**src/rtl/cp0_pkg.sv**
```systemverilog
// Shared CP0 constants: register numbers, exception codes, field positions, handler address.
package cp0_pkg;

  localparam logic [4:0] RegSr    = 5'd12;
  localparam logic [4:0] RegCause = 5'd13;
  localparam logic [4:0] RegEpc   = 5'd14;
  localparam logic [4:0] RegPrid  = 5'd15;

  localparam logic [4:0] ExcInt     = 5'd0;
  localparam logic [4:0] ExcAdEL    = 5'd4;
  localparam logic [4:0] ExcAdES    = 5'd5;
  localparam logic [4:0] ExcSyscall = 5'd8;
  localparam logic [4:0] ExcRI      = 5'd10;
  localparam logic [4:0] ExcOv      = 5'd12;

  localparam int unsigned ImLsb  = 10;
  localparam int unsigned ImMsb  = 15;
  localparam int unsigned ExlBit = 1;
  localparam int unsigned IeBit  = 0;
  localparam int unsigned BdBit  = 31;
  localparam int unsigned IpLsb  = 10;
  localparam int unsigned IpMsb  = 15;
  localparam int unsigned ExcLsb = 2;
  localparam int unsigned ExcMsb = 6;

  localparam logic [31:0] HandlerAddr = 32'h0000_4180;

  function automatic logic [31:0] sr_pack(input logic [5:0] im, input logic exl, input logic ie);
    logic [31:0] v;
    v = '0;
    v[ImMsb:ImLsb] = im;
    v[ExlBit]      = exl;
    v[IeBit]       = ie;
    return v;
  endfunction

  function automatic logic [31:0] cause_pack(input logic bd, input logic [5:0] ip,
                                             input logic [4:0] exc);
    logic [31:0] v;
    v = '0;
    v[BdBit]         = bd;
    v[IpMsb:IpLsb]   = ip;
    v[ExcMsb:ExcLsb] = exc;
    return v;
  endfunction

endpackage

```
**src/rtl/cp0_if.sv**
```systemverilog
// M-stage <-> CP0 signal bundle; master is the pipeline side, slave is cp0.
interface cp0_if;
  logic [31:0] M_PC;
  logic [4:0]  M_EXCcode;
  logic        M_Delayslot;
  logic [5:0]  HWInt;
  logic        WrEn;
  logic [4:0]  Addr;
  logic [31:0] WData;
  logic        EXLClr;
  logic [31:0] RData;
  logic [31:0] EPCOut;
  logic        Req;

  modport master (
    output M_PC, M_EXCcode, M_Delayslot, HWInt, WrEn, Addr, WData, EXLClr,
    input  RData, EPCOut, Req
  );

  modport slave (
    input  M_PC, M_EXCcode, M_Delayslot, HWInt, WrEn, Addr, WData, EXLClr,
    output RData, EPCOut, Req
  );
endinterface

```
**src/rtl/cp0_req_gen.sv**
```systemverilog
// Combinational interrupt/exception request generation and ExcCode selection.
module cp0_req_gen
  import cp0_pkg::*;
(
  input  logic       i_rst_n,
  input  logic       i_ie,
  input  logic       i_exl,
  input  logic [5:0] i_im,
  input  logic [5:0] i_hw_int,
  input  logic [4:0] i_exc_code,
  output logic       o_int_req,
  output logic       o_req,
  output logic [4:0] o_exc_sel
);
  logic w_exc_req;

  assign o_int_req = i_ie & ~i_exl & (|(i_hw_int & i_im));
  assign w_exc_req = ~i_exl & (i_exc_code != ExcInt);
  // Gated by reset so Req drops the instant reset asserts, even with a pending code.
  assign o_req     = i_rst_n & (o_int_req | w_exc_req);
  assign o_exc_sel = o_int_req ? ExcInt : i_exc_code;
endmodule

```
**src/rtl/cp0.sv**
```systemverilog
// CP0 register file (SR/Cause/EPC) with exception capture; CP0_PRID_EN enables PRId at reg 15.
module cp0
  import cp0_pkg::*;
#(
  parameter logic [31:0] PRID = 32'h0000_0007
) (
  input logic    clk,
  input logic    reset,
  cp0_if.slave   bus
);
  logic [5:0]  r_im, w_im_nxt;
  logic        r_exl, w_exl_nxt;
  logic        r_ie, w_ie_nxt;
  logic        r_bd, w_bd_nxt;
  logic [5:0]  r_ip;
  logic [4:0]  r_exc, w_exc_nxt;
  logic [31:0] r_epc, w_epc_nxt;
  logic        w_int_req;
  logic        w_req;
  logic [4:0]  w_exc_sel;
  logic [31:0] w_rdata;

  cp0_req_gen u_req_gen (
    .i_rst_n    (reset),
    .i_ie       (r_ie),
    .i_exl      (r_exl),
    .i_im       (r_im),
    .i_hw_int   (bus.HWInt),
    .i_exc_code (bus.M_EXCcode),
    .o_int_req  (w_int_req),
    .o_req      (w_req),
    .o_exc_sel  (w_exc_sel)
  );

  always_comb begin
    w_im_nxt  = r_im;
    w_exl_nxt = r_exl;
    w_ie_nxt  = r_ie;
    w_bd_nxt  = r_bd;
    w_exc_nxt = r_exc;
    w_epc_nxt = r_epc;
    if (w_req) begin
      w_exl_nxt = 1'b1;
      w_bd_nxt  = bus.M_Delayslot;
      w_exc_nxt = w_exc_sel;
      w_epc_nxt = bus.M_Delayslot ? bus.M_PC - 32'd4 : bus.M_PC;
    end else begin
      if (bus.WrEn) begin
        case (bus.Addr)
          RegSr: begin
            w_im_nxt  = bus.WData[ImMsb:ImLsb];
            w_exl_nxt = bus.WData[ExlBit];
            w_ie_nxt  = bus.WData[IeBit];
          end
          RegEpc:  w_epc_nxt = bus.WData;
          default: ;
        endcase
      end
      // eret clear is applied after any same-cycle SR write.
      if (bus.EXLClr) w_exl_nxt = 1'b0;
    end
  end

  always_ff @(posedge clk or negedge reset) begin
    if (!reset) begin
      r_im  <= '0;
      r_exl <= 1'b0;
      r_ie  <= 1'b0;
      r_bd  <= 1'b0;
      r_ip  <= '0;
      r_exc <= '0;
      r_epc <= '0;
    end else begin
      r_im  <= w_im_nxt;
      r_exl <= w_exl_nxt;
      r_ie  <= w_ie_nxt;
      r_bd  <= w_bd_nxt;
      r_ip  <= bus.HWInt;
      r_exc <= w_exc_nxt;
      r_epc <= w_epc_nxt;
    end
  end

  always_comb begin
    w_rdata = '0;
    case (bus.Addr)
      RegSr:    w_rdata = sr_pack(r_im, r_exl, r_ie);
      RegCause: w_rdata = cause_pack(r_bd, r_ip, r_exc);
      RegEpc:   w_rdata = r_epc;
`ifdef CP0_PRID_EN
      RegPrid:  w_rdata = PRID;
`endif
      default:  ;
    endcase
  end

`ifndef CP0_PRID_EN
  logic w_unused_prid;
  assign w_unused_prid = ^PRID;
`endif

  assign bus.RData  = w_rdata;
  assign bus.EPCOut = r_epc;
  assign bus.Req    = w_req;
endmodule

```
**src/flat_wrapper.sv**
```systemverilog
// flat-port wrapper written by rule: the top's interface ports become plain ports
module cp0_flat import cp0_pkg::*;
#(
  parameter logic [31:0] PRID = 32'h0000_0007
)
  (clk, reset, bus_M_PC, bus_M_EXCcode, bus_M_Delayslot, bus_HWInt, bus_WrEn, bus_Addr, bus_WData, bus_EXLClr, bus_RData, bus_EPCOut, bus_Req);
  cp0_if bus_i ();
  input logic clk;
  input logic reset;
  input wire logic [$bits(bus_i.M_PC)-1:0] bus_M_PC;
  input wire logic [$bits(bus_i.M_EXCcode)-1:0] bus_M_EXCcode;
  input wire logic [$bits(bus_i.M_Delayslot)-1:0] bus_M_Delayslot;
  input wire logic [$bits(bus_i.HWInt)-1:0] bus_HWInt;
  input wire logic [$bits(bus_i.WrEn)-1:0] bus_WrEn;
  input wire logic [$bits(bus_i.Addr)-1:0] bus_Addr;
  input wire logic [$bits(bus_i.WData)-1:0] bus_WData;
  input wire logic [$bits(bus_i.EXLClr)-1:0] bus_EXLClr;
  output wire logic [$bits(bus_i.RData)-1:0] bus_RData;
  output wire logic [$bits(bus_i.EPCOut)-1:0] bus_EPCOut;
  output wire logic [$bits(bus_i.Req)-1:0] bus_Req;
  assign bus_i.M_PC = bus_M_PC;
  assign bus_i.M_EXCcode = bus_M_EXCcode;
  assign bus_i.M_Delayslot = bus_M_Delayslot;
  assign bus_i.HWInt = bus_HWInt;
  assign bus_i.WrEn = bus_WrEn;
  assign bus_i.Addr = bus_Addr;
  assign bus_i.WData = bus_WData;
  assign bus_i.EXLClr = bus_EXLClr;
  assign bus_RData = bus_i.RData;
  assign bus_EPCOut = bus_i.EPCOut;
  assign bus_Req = bus_i.Req;
  cp0 #(.PRID(PRID)) u_core (.clk(clk), .reset(reset), .bus(bus_i));
endmodule
```
**config.mk**
```make
export PLATFORM = asap7
export DESIGN_NAME = cp0_flat
export DESIGN_NICKNAME = d
export VERILOG_FILES = /design/src/rtl/cp0_pkg.sv /design/src/rtl/cp0_if.sv /design/src/rtl/cp0_req_gen.sv /design/src/rtl/cp0.sv /design/src/flat_wrapper.sv
export SDC_FILE = /design/constraint.sdc
export NUM_CORES = 1
export LEC_CHECK = 0
export BUFFER_PORTS_ARGS = -buffer_cell BUFx2_ASAP7_75t_R
export CORE_ASPECT_RATIO = 0.8
export CORE_UTILIZATION = 52
export CORNER = WC
export DETAILED_ROUTE_END_ITERATION = 6
export PLACE_DENSITY = 0.83
export SYNTH_ARGS = -nofsm -noshare
export SYNTH_HDL_FRONTEND = slang
export SYNTH_SLANG_ARGS = --single-unit
export TNS_END_PERCENT = 100
```
**constraint.sdc**
```tcl
# times in ps, capacitances in fF
create_clock -name clk -period 625 [get_ports clk]
set_input_delay 62.5 -clock clk [delete_from_list [all_inputs] [get_ports clk]]
set_output_delay 62.5 -clock clk [all_outputs]
set_load 0.5 [all_outputs]
```
== Yosys cells after proc, flatten, opt, wreduce, memory -nomap -nowiden ==
Cells that the tools add are included.
Cells by class
  add/sub/neg operators: 1
  equality and inequality tests: 3
  multiplexer cells: 10
  bitwise logic cells: 8
  reduce and logical (&&, ||, !) cells: 9
Operators with widths (count)
  32-bit 2-to-1 mux: 4
  32-bit case mux with 3 select lines: 1
  32-bit by 3-bit subtractor with 32-bit output (second input constant): 1
  5-bit by 4-bit equality test with 1-bit output (second input constant): 3
  6-bit bitwise AND: 1
  3-bit nonzero test: 2
  6-bit OR reduction: 1
  5-bit 2-to-1 mux: 1
  5-bit nonzero test: 1
  1-bit bitwise AND: 4
  1-bit 2-to-1 mux: 4
  2-bit AND reduction: 2
  2-bit nonzero test: 2
  3-bit AND reduction: 1
  1-bit NOT: 2
  1-bit bitwise OR: 1
Storage, ports and cells
  flip-flop bits (word level): 52
  input bits: 85
  output and inout port bits: 65
  word-level logic and storage cells: 38

== Longest topological paths before layout ==
Gate-level depths: netlist (run 1).
  word-level depth: 7
  mapped depth: 8
  depth with buffers taken out: 7

== Hierarchy ==
Synthesis (run 1) repeated with hierarchy kept, for this count alone.
Unflattened totals
  cell total of the unflattened synthesis: 451
  area, all modules: 57.358 µm²
By module, submodules not included
  cp0: instances 1, cells each 435, area each 55.550 µm², seq. area each 19.712 µm²
  cp0_req_gen: instances 1, cells each 16, area each 1.808 µm², seq. area each 0.000 µm²

== Worst setup path after synthesis (run 1) ==
Ideal clock, no wire load.
  path kind: input -> register
  from: input port bus_M_PC[6]
  to: register u_core.r_epc[29], in the netlist u_core.bus.EPCOut[29]
  setup time: 37.6 ps
  arrival: 443.5 ps
  required time: 587.4 ps
  slack: 143.9 ps
  stages: 6
  cell sequence: OR3x1 > OR5x2 > OR5x2 > OR5x1 > XOR2x2 > AOI21x1
On the way
  word-level cells in the longest chain between the ends: 3
Ends and longest elaborated chain
  start, declared: RTL line flat_wrapper.sv:10  | input wire logic [$bits(bus_i.M_PC)-1:0] bus_M_PC;
  32-bit by 3-bit subtractor with 32-bit output: RTL line cp0.sv:46  | w_epc_nxt = bus.M_Delayslot ? bus.M_PC - 32'd4 : bus.M_PC;
  32-bit 2-to-1 mux: RTL line cp0.sv:46
  32-bit 2-to-1 mux: RTL line cp0.sv:42  | if (w_req) begin
  end signal, assigned: RTL line cp0.sv:80  | r_epc <= w_epc_nxt;
  end, declared: RTL line cp0.sv:17  | logic [31:0] r_epc, w_epc_nxt;
No other way between the ends.
A chain may end at the register's enable or synchronous reset.

== Final worst setup path (run 1) ==
  from: register u_core.r_im[0]
  to: output port bus_Req
On the way
  word-level cells in the longest chain between the ends: 5
Ends and longest elaborated chain
  start, declared: RTL line cp0.sv:11  | logic [5:0] r_im, w_im_nxt;
  start signal, assigned: RTL line cp0.sv:74  | r_im <= w_im_nxt;
  6-bit bitwise AND: RTL line cp0_req_gen.sv:17  | assign o_int_req = i_ie & ~i_exl & (|(i_hw_int & i_im));
  6-bit OR reduction: RTL line cp0_req_gen.sv:17
  1-bit bitwise AND: RTL line cp0_req_gen.sv:17
  1-bit bitwise OR: RTL line cp0_req_gen.sv:20  | assign o_req = i_rst_n & (o_int_req | w_exc_req);
  1-bit bitwise AND: RTL line cp0_req_gen.sv:20
  end, declared: RTL line flat_wrapper.sv:20  | output wire logic [$bits(bus_i.Req)-1:0] bus_Req;
No other way between the ends.

==> results.yml, run 1 <==
outcome:
  status: "finished, final reports clean"
detailed_routing:
  postRouteAntennaNets: 0
  wl_per_cell_um: 1.97
  drt_iter0_drc: 132
  vias: 4432
  wl_m2_um: 468
  dr.pass1.iters: 4
  wl_m3_um: 589
  dr_wl_m4_um: 161
  vias_per_cell: 6.76
  drt_wl_total_um: 1290
  drc: 0
cts:
  cts_resized: 0
  clk_latency_ps: 84
  cts_tree: "done"
  cts.clk_slew.worst_paths_ps: 43
  cts-root-buf: "BUFx4"
  cts_buffer_depth: 2
  cts_buffers: 5
  h-tree-depth: 2
  clkSinkCount: 52
synthesis:
  yosysSeqAreaShare_pct: 37.6
  ys_ff_latch: 52
  avgSynthCellArea_sq_um: 0.131
  yosysTopAreaCellShare_pct: 37.6
  synth_cells: 399
  netlist-cell-type-count: 28
  yosys_most_used_dff: "DFFASRHQNx1"
  synthesis.area_sq_um: 52.4
  synth_area_leaders: "DFFASRHQNx1, NAND2x1, XOR2x2, OA211x2, AOI21x1"
  yosysMostFrequentCell: "DFFASRHQNx1"
  synthArstFlopShare_pct: 100
  synth_top_area_cell: "DFFASRHQNx1"
  netlist_top_cells_count: "DFFASRHQNx1, INVx1, NAND2x1"
  yosysWarnings: 1
place:
  place_hpwl_um: 1010
  routabilityCongestion: 0.549
  port-buffer-count: 149
  pre_cts_slack_ps: 92.5
  place_inst: 634
setup_path:
  end_kind: "output pin"
  crit_type: "reg -> out"
  crit_buf_inv: 3
  path_cells: "INVx1 > AO22x1 > OR3x1 > AOI21x1 > INVx3 > BUFx2"
  cp.arrival_ps: 471
  critPathSlowestCell: "DFFASRHQNx1"
  crit_path_start_kind: "flip-flop"
  cp_max_fo: 32
  cp_top_family: "buffers and inverters"
  slowest_delay_ps: 99
  required_ps: 563
power_and_ir_drop:
  p_clk_share_pct: 13.0
  switchingPower_uw: 111
  vdd_drop_max_v: 0.00268
  power_leakage_nw: 669
  p_per_area_nw_per_um2: 4850
  comb_power_share_pct: 44.7
  power.internal_uw: 215
  swShare_pct: 34.0
  p_seq_share_pct: 42.3
floorplan:
  dieArea_sq_um: 145
  ioPinCount: 150
  die-height_um: 11.0
  die_w_um: 13.2
  core_area_sq_um: 96.6
  initial_core_util_pct: 54.2
  num_rows: 32
sta:
  finalCritPeriodShare_pct: 85.3
  rsz0062_at_grt: "no"
  tightest_slew_ps: 230
  slew_headroom_pct: 28.2
  hold_violations: 0
  finalSetupViolations: 0
  drv_slew: 0
  skew_ps: 5.90
  tns_ps: 0
  fmax_mhz: 1880
  period_needed_ps: 533
  finalWorstSetupSlack_ps: 92.0
finish:
  instances_no_fill: 656
  nets: 676
  syn2layout_area_growth_pct: 28.4
  diodes: 0
  drive_gt1_share_pct: 45.9
grt:
  grt_pass1_wl_um: 1980
  grt_overflow: 0
  grt_max_degree: 63
  grt.total_usage_pct: 10.4
  grt_pass1_vias: 4241
min_path:
  holdCritPathClass: "in -> reg"
job:
  cap_violations: 0
[cells by family after synthesis]
| group | Yosys count | synth area share (%) |
|---|---|---|
| buffers and inverters | 86 | 9.16 |
| other | 1 | 0.0835 |
| AO/OA/AOI/OAI | 93 | 20.2 |
| AND/OR/NAND/NOR | 140 | 24.7 |
| XOR/XNOR | 27 | 8.27 |
| flip-flops | 52 | 37.6 |
[per-stage QoR]
step           util, %  cell area (sq um)  power (mW)  hold slack [ps]
6_report          69.6               67.2       0.326             2.13
5_1_grt           69.6               67.2       0.339           0.0983
4_1_cts           69.3               66.9       0.327            0.443
3_5_place_dp      67.6               65.3       0.285             71.0
3_3_place_gp      67.6               65.3       0.282             71.2
2_1_floorplan        -               54.6       0.234             34.3
[power by group through the flow]
stage          logic, mW  clock network (mW)  registers, mW
2_1_floorplan     0.0966                   0          0.137
3_3_place_gp       0.143                   0          0.139
3_5_place_dp       0.145                   0          0.140
4_1_cts            0.146              0.0430          0.138
5_1_grt            0.154              0.0450          0.140
6_report           0.146              0.0425          0.138
[cells in the final DEF (no fill, tap or decap)]
master | Yosys | final
AND2x2 | 19 | 19
BUFx4 | 0 | 5
BUFx10 | 0 | 1
NAND3x1 | 2 | 2
OR4x2 | 1 | 1
NOR2x1 | 12 | 12
INVx1 | 50 | 49
OR2x2 | 2 | 2
OA21x2 | 9 | 9
OR5x1 | 6 | 6
AO22x1 | 3 | 3
OR4x1 | 10 | 10
BUFx6f | 0 | 1
XOR2x2 | 23 | 23
OR5x2 | 2 | 2
INVx2 | 1 | 1
AO21x1 | 7 | 7
AOI21x1 | 28 | 28
DFFASRHQNx1 | 52 | 52
AND3x1 | 12 | 12
OR3x2 | 2 | 2
OA211x2 | 30 | 30
OR3x1 | 26 | 26
INVx3 | 0 | 2
AO32x1 | 14 | 14
BUFx2 | 35 | 167
BUFx3 | 0 | 2
OR2x4 | 1 | 1
NAND2x1 | 44 | 44
OAI21x1 | 2 | 2
XNOR2x2 | 4 | 4
AND5x1 | 1 | 1
TIEHIx1 | 1 | 52
[state kept, by name, indices dropped and copies added (netlist names)]
signal	cells
u_core.r_exl	1
u_core.r_bd	1
u_core.bus.EPCOut	32
u_core.r_ip	6
u_core.r_exc	5
u_core.r_ie	1
u_core.r_im	6
[worst paths after layout]
check                                start  depth (start not counted)  slack (ps)               endpoint
min                           bus_HWInt[3]                          2           2         u_core.r_ip[3]
max                         u_core.r_im[0]                          6          92                bus_Req
min in group asynchronous            reset                          3          23  u_core.bus.EPCOut[25]
max reg2reg                 u_core.r_im[2]                          7         133  u_core.bus.EPCOut[12]
min reg2reg                u_core.r_exc[4]                          2         104        u_core.r_exc[4]
max in group asynchronous            reset                          4         420   u_core.bus.EPCOut[0]
[repair_timing]
action	CTS	global route
setup buffers	0	0
hold buffers	10	4
hold endpoints to repair	24	9
[layer usage]
| metal | share of wire, % | GRT usage, % |
|---|---|---|
| M2 | 36 | 23.5 |
| M3 | 46 | 19.9 |
| M4 | 12 | 3.63 |
| M5 | 5.8 | 4.41 |
| M6 | 0 | 0 |
| M7 | 0 | 0 |
[layout make-up]
class                           count  area (sq um)
Clock buffer                        7         0.787
Clock inverter                      1        0.0729
Fill cell                         541          29.4
Inverter                           51          2.27
Multi-Input combinational cell    260          27.8
Sequential cell                    52          19.7
Tap cell                           64          1.87
Tie cell                           52          2.27
Timing Repair Buffer              169          12.4
Note: power is estimated with default switching activity, not from simulation.
==> run 2: changes to the inputs <==
--- a/config.mk
+++ b/config.mk
@@ -10,7 +10,7 @@
 export CORE_UTILIZATION = 52
 export CORNER = WC
 export DETAILED_ROUTE_END_ITERATION = 6
-export PLACE_DENSITY = 0.83
+export PLACE_DENSITY = 0.82
 export SYNTH_ARGS = -nofsm -noshare
 export SYNTH_HDL_FRONTEND = slang
 export SYNTH_SLANG_ARGS = --single-unit
==> constraint.sdc (replaced) <==
# times in ps, capacitances in fF
create_clock -name clk -period 510 [get_ports clk]
set_input_delay 51 -clock clk [delete_from_list [all_inputs] [get_ports clk]]
set_output_delay 51 -clock clk [all_outputs]
set_load 0.5 [all_outputs]
==> run 2 against run 1 <==
Net effect:
- clock skew grew 0.36 ps
- combinational power grew 23%
- sequential share of layout area shrank 0.38 points
- clock power grew 14%
- critical path depth is the same
- global-route usage grew 0.45 points
- via count grew 3.8%
- critical path type unchanged
==> results.yml, run 2 (same netlist as run 1, synthesis figures left out) <==
outcome:
  status: "finished, final reports clean"
setup_path:
  endpoint: "bus_Req"
  critPathLaunch: "u_core.r_im[0]"
  required_ps: 459
  end_kind: "output pin"
  ff2ff_path_depth: 8
  r2r-start: "u_core.r_im[0]"
  slowest_delay_ps: 103
  crit_path_start_kind: "flip-flop"
  worstReg2RegEnd: "u_core.bus.EPCOut[9]"
  cp.depth: 6
  r2r_slack_ps: 41
  critPathSlowestCell: "DFFASRHQNx1"
  cp_top_family: "buffers and inverters"
  crit_buf_inv: 3
  cp_max_fo: 21
  crit_type: "reg -> out"
  path_cells: "INVx1 > AO22x1 > OR3x1 > AOI21x1 > INVx4 > BUFx2"
  cp.arrival_ps: 449
cts:
  clk_latency_ps: 85
  cts_tree: "done"
  clkSinkCount: 52
  cts_buffers: 5
  cts_buffer_depth: 2
  cts-root-buf: "BUFx4"
  cts.clk_slew.worst_paths_ps: 45
  post-cts-setup-buffers: 0
  h-tree-depth: 2
detailed_routing:
  wl_m2_um: 463
  vias: 4601
  postRouteAntennaNets: 0
  drt_wl_total_um: 1320
  highest_layer: "M5"
  vias_per_cell: 6.89
  drc: 0
  dr_wl_m4_um: 164
  dr.pass1.iters: 4
  wl_per_cell_um: 1.98
  drt_iter0_drc: 84
  wl_m3_um: 614
finish:
  instances_no_fill: 668
  diodes: 0
  syn2layout_area_growth_pct: 30.1
  final_area_sq_um: 68.1
  layout_common_cells: "BUFx2, DFFASRHQNx1, TIEHIx1"
  nFillCells: 533
  nets: 688
  multi_input_area_sq_um: 27.8
  drive_gt1_share_pct: 47.0
  regArea_sq_um: 19.7
  final_util_pct: 70.5
  largest_reg_flops: 32
  final_common_cell: "BUFx2"
grt:
  grt.total_usage_pct: 10.9
  grt_pass1_vias: 4294
  grt_max_degree: 63
  grt_pass1_wl_um: 2070
  grt_overflow: 0
sta:
  finalCritPeriodShare_pct: 98.0
  slew_headroom_pct: 44.1
  holdWs_ps: 3.41
  rsz0062_at_grt: "no"
  tightest_slew_ps: 179
  fmax_mhz: 2000
  hold_violations: 0
  finalSetupViolations: 0
  tns_ps: 0
  skew_ps: 6.26
  period_needed_ps: 500
  drv_slew: 0
place:
  place_area_sq_um: 65.9
  port-buffer-count: 149
  place_inst: 641
  routabilityCongestion: 0.537
  place_hpwl_um: 1020
floorplan:
  core_area_sq_um: 96.6
  num_rows: 32
  die-height_um: 11.0
  die_w_um: 13.2
  dieArea_sq_um: 145
  initial_core_util_pct: 54.2
  ioPinCount: 150
min_path:
  hold_depth: 3
  holdCritPathClass: "in -> reg"
power_and_ir_drop:
  power_leakage_nw: 683
  p_per_area_nw_per_um2: 5850
  vdd_drop_max_v: 0.00335
job:
  cap_violations: 0
## run 2: changes by cell type in the layout (fill, tap and decap cells not counted)
cell | before | now
BUFx2 | 167 | 177
INVx3 | 2 | 0
INVx4 | 0 | 2
BUFx10 | 1 | 0
BUFx3 | 2 | 3
BUFx6f | 1 | 2
INVx5 | 0 | 1
## run 2: tightest hold or removal path, delay by kind of cell
kind | cells | cell delay [ps]
AOI/OAI and AO/OA | 1 | 13
buffers and inverters | 1 | 22
xor gates and xnor gates | 1 | 33
## run 2: power breakdown
group	switching, mW	internal [mW]
combinational	0.0864	0.0932
clock	0.0311	0.0173
sequential	0.0217	0.148
## run 2: cell type report
| class | count | share of cell area [%] |
|---|---|---|
| Clock buffer | 6 | 0.856 |
| Clock inverter | 2 | 0.278 |
| Tap cell | 64 | 2.74 |
| Multi-Input combinational cell | 260 | 40.8 |
| Sequential cell | 52 | 28.9 |
| Tie cell | 52 | 3.34 |
| Inverter | 51 | 3.36 |
| Timing Repair Buffer | 181 | 19.7 |
## run 2: layer usage
layer,vias to the layer above,GRT usage (%)
M7,-,0
M6,0,0
M5,0,4.67
M4,86,2.98
M3,381,21.1
M2,2424,24.8
M1,1710,-
## run 2: worst min-delay path by stage
stage | start | end | slack (ps)
after global placement | bus_HWInt[3] | u_core.r_ip[3] | 60
after floorplan | reset | u_core.bus.EPCOut[0] | 23
after global routing | bus_M_PC[23] | u_core.bus.EPCOut[23] | 1
after CTS | bus_M_PC[31] | u_core.bus.EPCOut[31] | 2
final | bus_M_PC[23] | u_core.bus.EPCOut[23] | 3
after detailed placement | bus_HWInt[2] | u_core.r_ip[2] | 60
## run 2: stage by stage
step / setup WS, ps / power [mW]
after detailed placement: 4.23 / 0.350
after global routing: 2.85 / 0.413
after global placement: 8.40 / 0.347
after floorplan: 40.4 / 0.286
final: 10.2 / 0.398
after CTS: 16.0 / 0.398
## run 2: timing repair
item / 4_1_cts / 5_1_grt
endpoints found under the hold margin: 26 / 1
hold buffers: 19 / 1
resized for setup: 0 / 1
endpoints found under the setup margin: 1 / 1
==> run 3: changes to the inputs <==
--- a/config.mk
+++ b/config.mk
@@ -5,12 +5,12 @@
 export SDC_FILE = /design/constraint.sdc
 export NUM_CORES = 1
 export LEC_CHECK = 0
-export BUFFER_PORTS_ARGS = -buffer_cell BUFx2_ASAP7_75t_R
 export CORE_ASPECT_RATIO = 0.8
-export CORE_UTILIZATION = 52
+export CORE_UTILIZATION = 30
 export CORNER = WC
 export DETAILED_ROUTE_END_ITERATION = 6
-export PLACE_DENSITY = 0.82
+export DONT_BUFFER_PORTS = 1
+export PLACE_DENSITY = 0.45
 export SYNTH_ARGS = -nofsm -noshare
 export SYNTH_HDL_FRONTEND = slang
 export SYNTH_SLANG_ARGS = --single-unit
==> run 3 against run 2 <==
Net effect:
- flip-flop and latch count unchanged
- critical endpoint unchanged
- clock power increased by 8.3%
- final area decreased by 2.8%
- worst hold slack improved by 5.9 ps
- power increased by 0.49%
- critical path type unchanged
- clock skew decreased by 1.0 ps
==> results.yml, run 3 (same netlist as run 1, synthesis figures left out) <==
finish:
  nFillCells: 952
  final_common_cell: "BUFx2"
  largest_reg_flops: 32
  multi_input_area_sq_um: 27.8
  diodes: 0
  drive_gt1_share_pct: 43.4
  layout_common_cells: "BUFx2, DFFASRHQNx1, TIEHIx1"
  syn2layout_area_growth_pct: 26.5
  nets: 649
  regArea_sq_um: 19.7
cts:
  clk_latency_ps: 87
  cts.clk_slew.worst_paths_ps: 43
  cts_buffer_depth: 2
  h-tree-depth: 2
  cts-root-buf: "BUFx4"
  cts_tree: "done"
  clkSinkCount: 52
  cts_buffers: 5
floorplan:
  initial_core_util_pct: 30.6
  die_w_um: 16.8
  num_rows: 43
  core_area_sq_um: 171
  dieArea_sq_um: 232
  ioPinCount: 150
  die-height_um: 13.8
sta:
  slew_headroom_pct: 43.6
  drv_slew: 0
  tightest_slew_ps: 180
  period_needed_ps: 487
  fmax_mhz: 2050
  hold_violations: 0
  rsz0062_at_grt: "no"
  finalSetupViolations: 0
  finalCritPeriodShare_pct: 95.4
  skew_ps: 5.21
  finalWorstSetupSlack_ps: 23.3
  tns_ps: 0
detailed_routing:
  drt_iter0_drc: 98
  wl_m2_um: 636
  wl_m3_um: 691
  wl_per_cell_um: 2.45
  postRouteAntennaNets: 0
  drt_wl_total_um: 1600
  dr_wl_m4_um: 179
  dr.pass1.iters: 4
  vias_per_cell: 7.00
  drc: 0
  vias: 4556
setup_path:
  required_ps: 459
  cp.arrival_ps: 436
  crit_type: "reg -> out"
  end_kind: "output pin"
  cp_max_fo: 12
  crit_path_start_kind: "flip-flop"
  ff2ff_path_depth: 9
power_and_ir_drop:
  comb_power_share_pct: 44.5
  swShare_pct: 34.0
  p_seq_share_pct: 42.4
  vdd_drop_max_v: 0.00180
  p_clk_share_pct: 13.1
  power_leakage_nw: 618
  power.internal_uw: 263
  switchingPower_uw: 136
  p_per_area_nw_per_um2: 6040
grt:
  grt_pass1_wl_um: 2330
  grt_max_degree: 50
  grt.total_usage_pct: 8.20
  grt_overflow: 0
  grt_pass1_vias: 4128
place:
  port-buffer-count: 0
  place_hpwl_um: 1080
  routabilityCongestion: 0.557
  pre_cts_slack_ps: 17.6
min_path:
  hold_depth: 3
  holdCritPathClass: "in -> reg"
job:
  cap_violations: 0
outcome:
  status: "finished, final reports clean"
## run 3: layer usage
metal	track usage (%)	share of wire, %	vias up
M1	-	-	1632
M2	18.8	40	2507
M3	14.6	43	324
M4	4.05	11	93
M5	3.14	5.6	0
M6	0	0	0
M7	0	0	-
## run 3: final timing paths
path / slack [ps] / from / end
min in group asynchronous: 20 / reset / u_core.bus.EPCOut[6]
max: 23 / u_core.r_im[3] / bus_Req
max in group asynchronous: 392 / reset / u_core.bus.EPCOut[0]
min: 9 / bus_M_PC[6] / u_core.bus.EPCOut[6]
min reg2reg: 105 / u_core.r_exc[2] / u_core.r_exc[2]
max reg2reg: 36 / u_core.r_im[3] / u_core.bus.EPCOut[3]
## run 3: power by group through the flow
| stage | Combinational [mW] | Clock (mW) | Sequential [mW] |
|---|---|---|---|
| after floorplan | 0.118 | 0 | 0.168 |
| final | 0.178 | 0.0524 | 0.170 |
| after global routing | 0.190 | 0.0576 | 0.172 |
| after detailed placement | 0.134 | 0 | 0.172 |
| after global placement | 0.134 | 0 | 0.172 |
| after CTS | 0.173 | 0.0548 | 0.170 |
## run 3: metrics by stage
stage / cells / hold WS, ps / area, sq um / util, % / total power [mW]
after CTS: 621 / -45.8 / 64.0 / 37.4 / 0.397
after detailed placement: 509 / 25.3 / 55.4 / 32.3 / 0.306
after global placement: 509 / 25.2 / 55.4 / 32.3 / 0.306
final: 651 / 9.33 / 66.2 / 38.7 / 0.400
after global routing: 651 / 1.04 / 66.2 / 38.7 / 0.420
after floorplan: 450 / 22.8 / 54.6 / - / 0.286
## run 3: repair_timing
item | 4_1_cts | 5_1_grt
hold buffers | 104 | 27
endpoints found under the setup margin | 0 | 1
setup buffers | 0 | 3
hold endpoints to repair | 104 | 20
## run 3: cell type report
cell class / count / area share, %
Sequential cell: 52 / 29.8
Timing Repair Buffer: 142 / 16.3
Multi-Input combinational cell: 260 / 42.0
Tie cell: 52 / 3.44
Tap cell: 86 / 3.79
Inverter: 51 / 3.44
Clock buffer: 8 / 1.26
## run 3: worst max-delay path, cell delays in order, from the launching register on
cell and delay [ps]:
DFFASRHQNx1 99, INVx1 22, AO22x1 42, OR3x1 58, AOI21x1 33, INVx3 35, BUFx4f 52
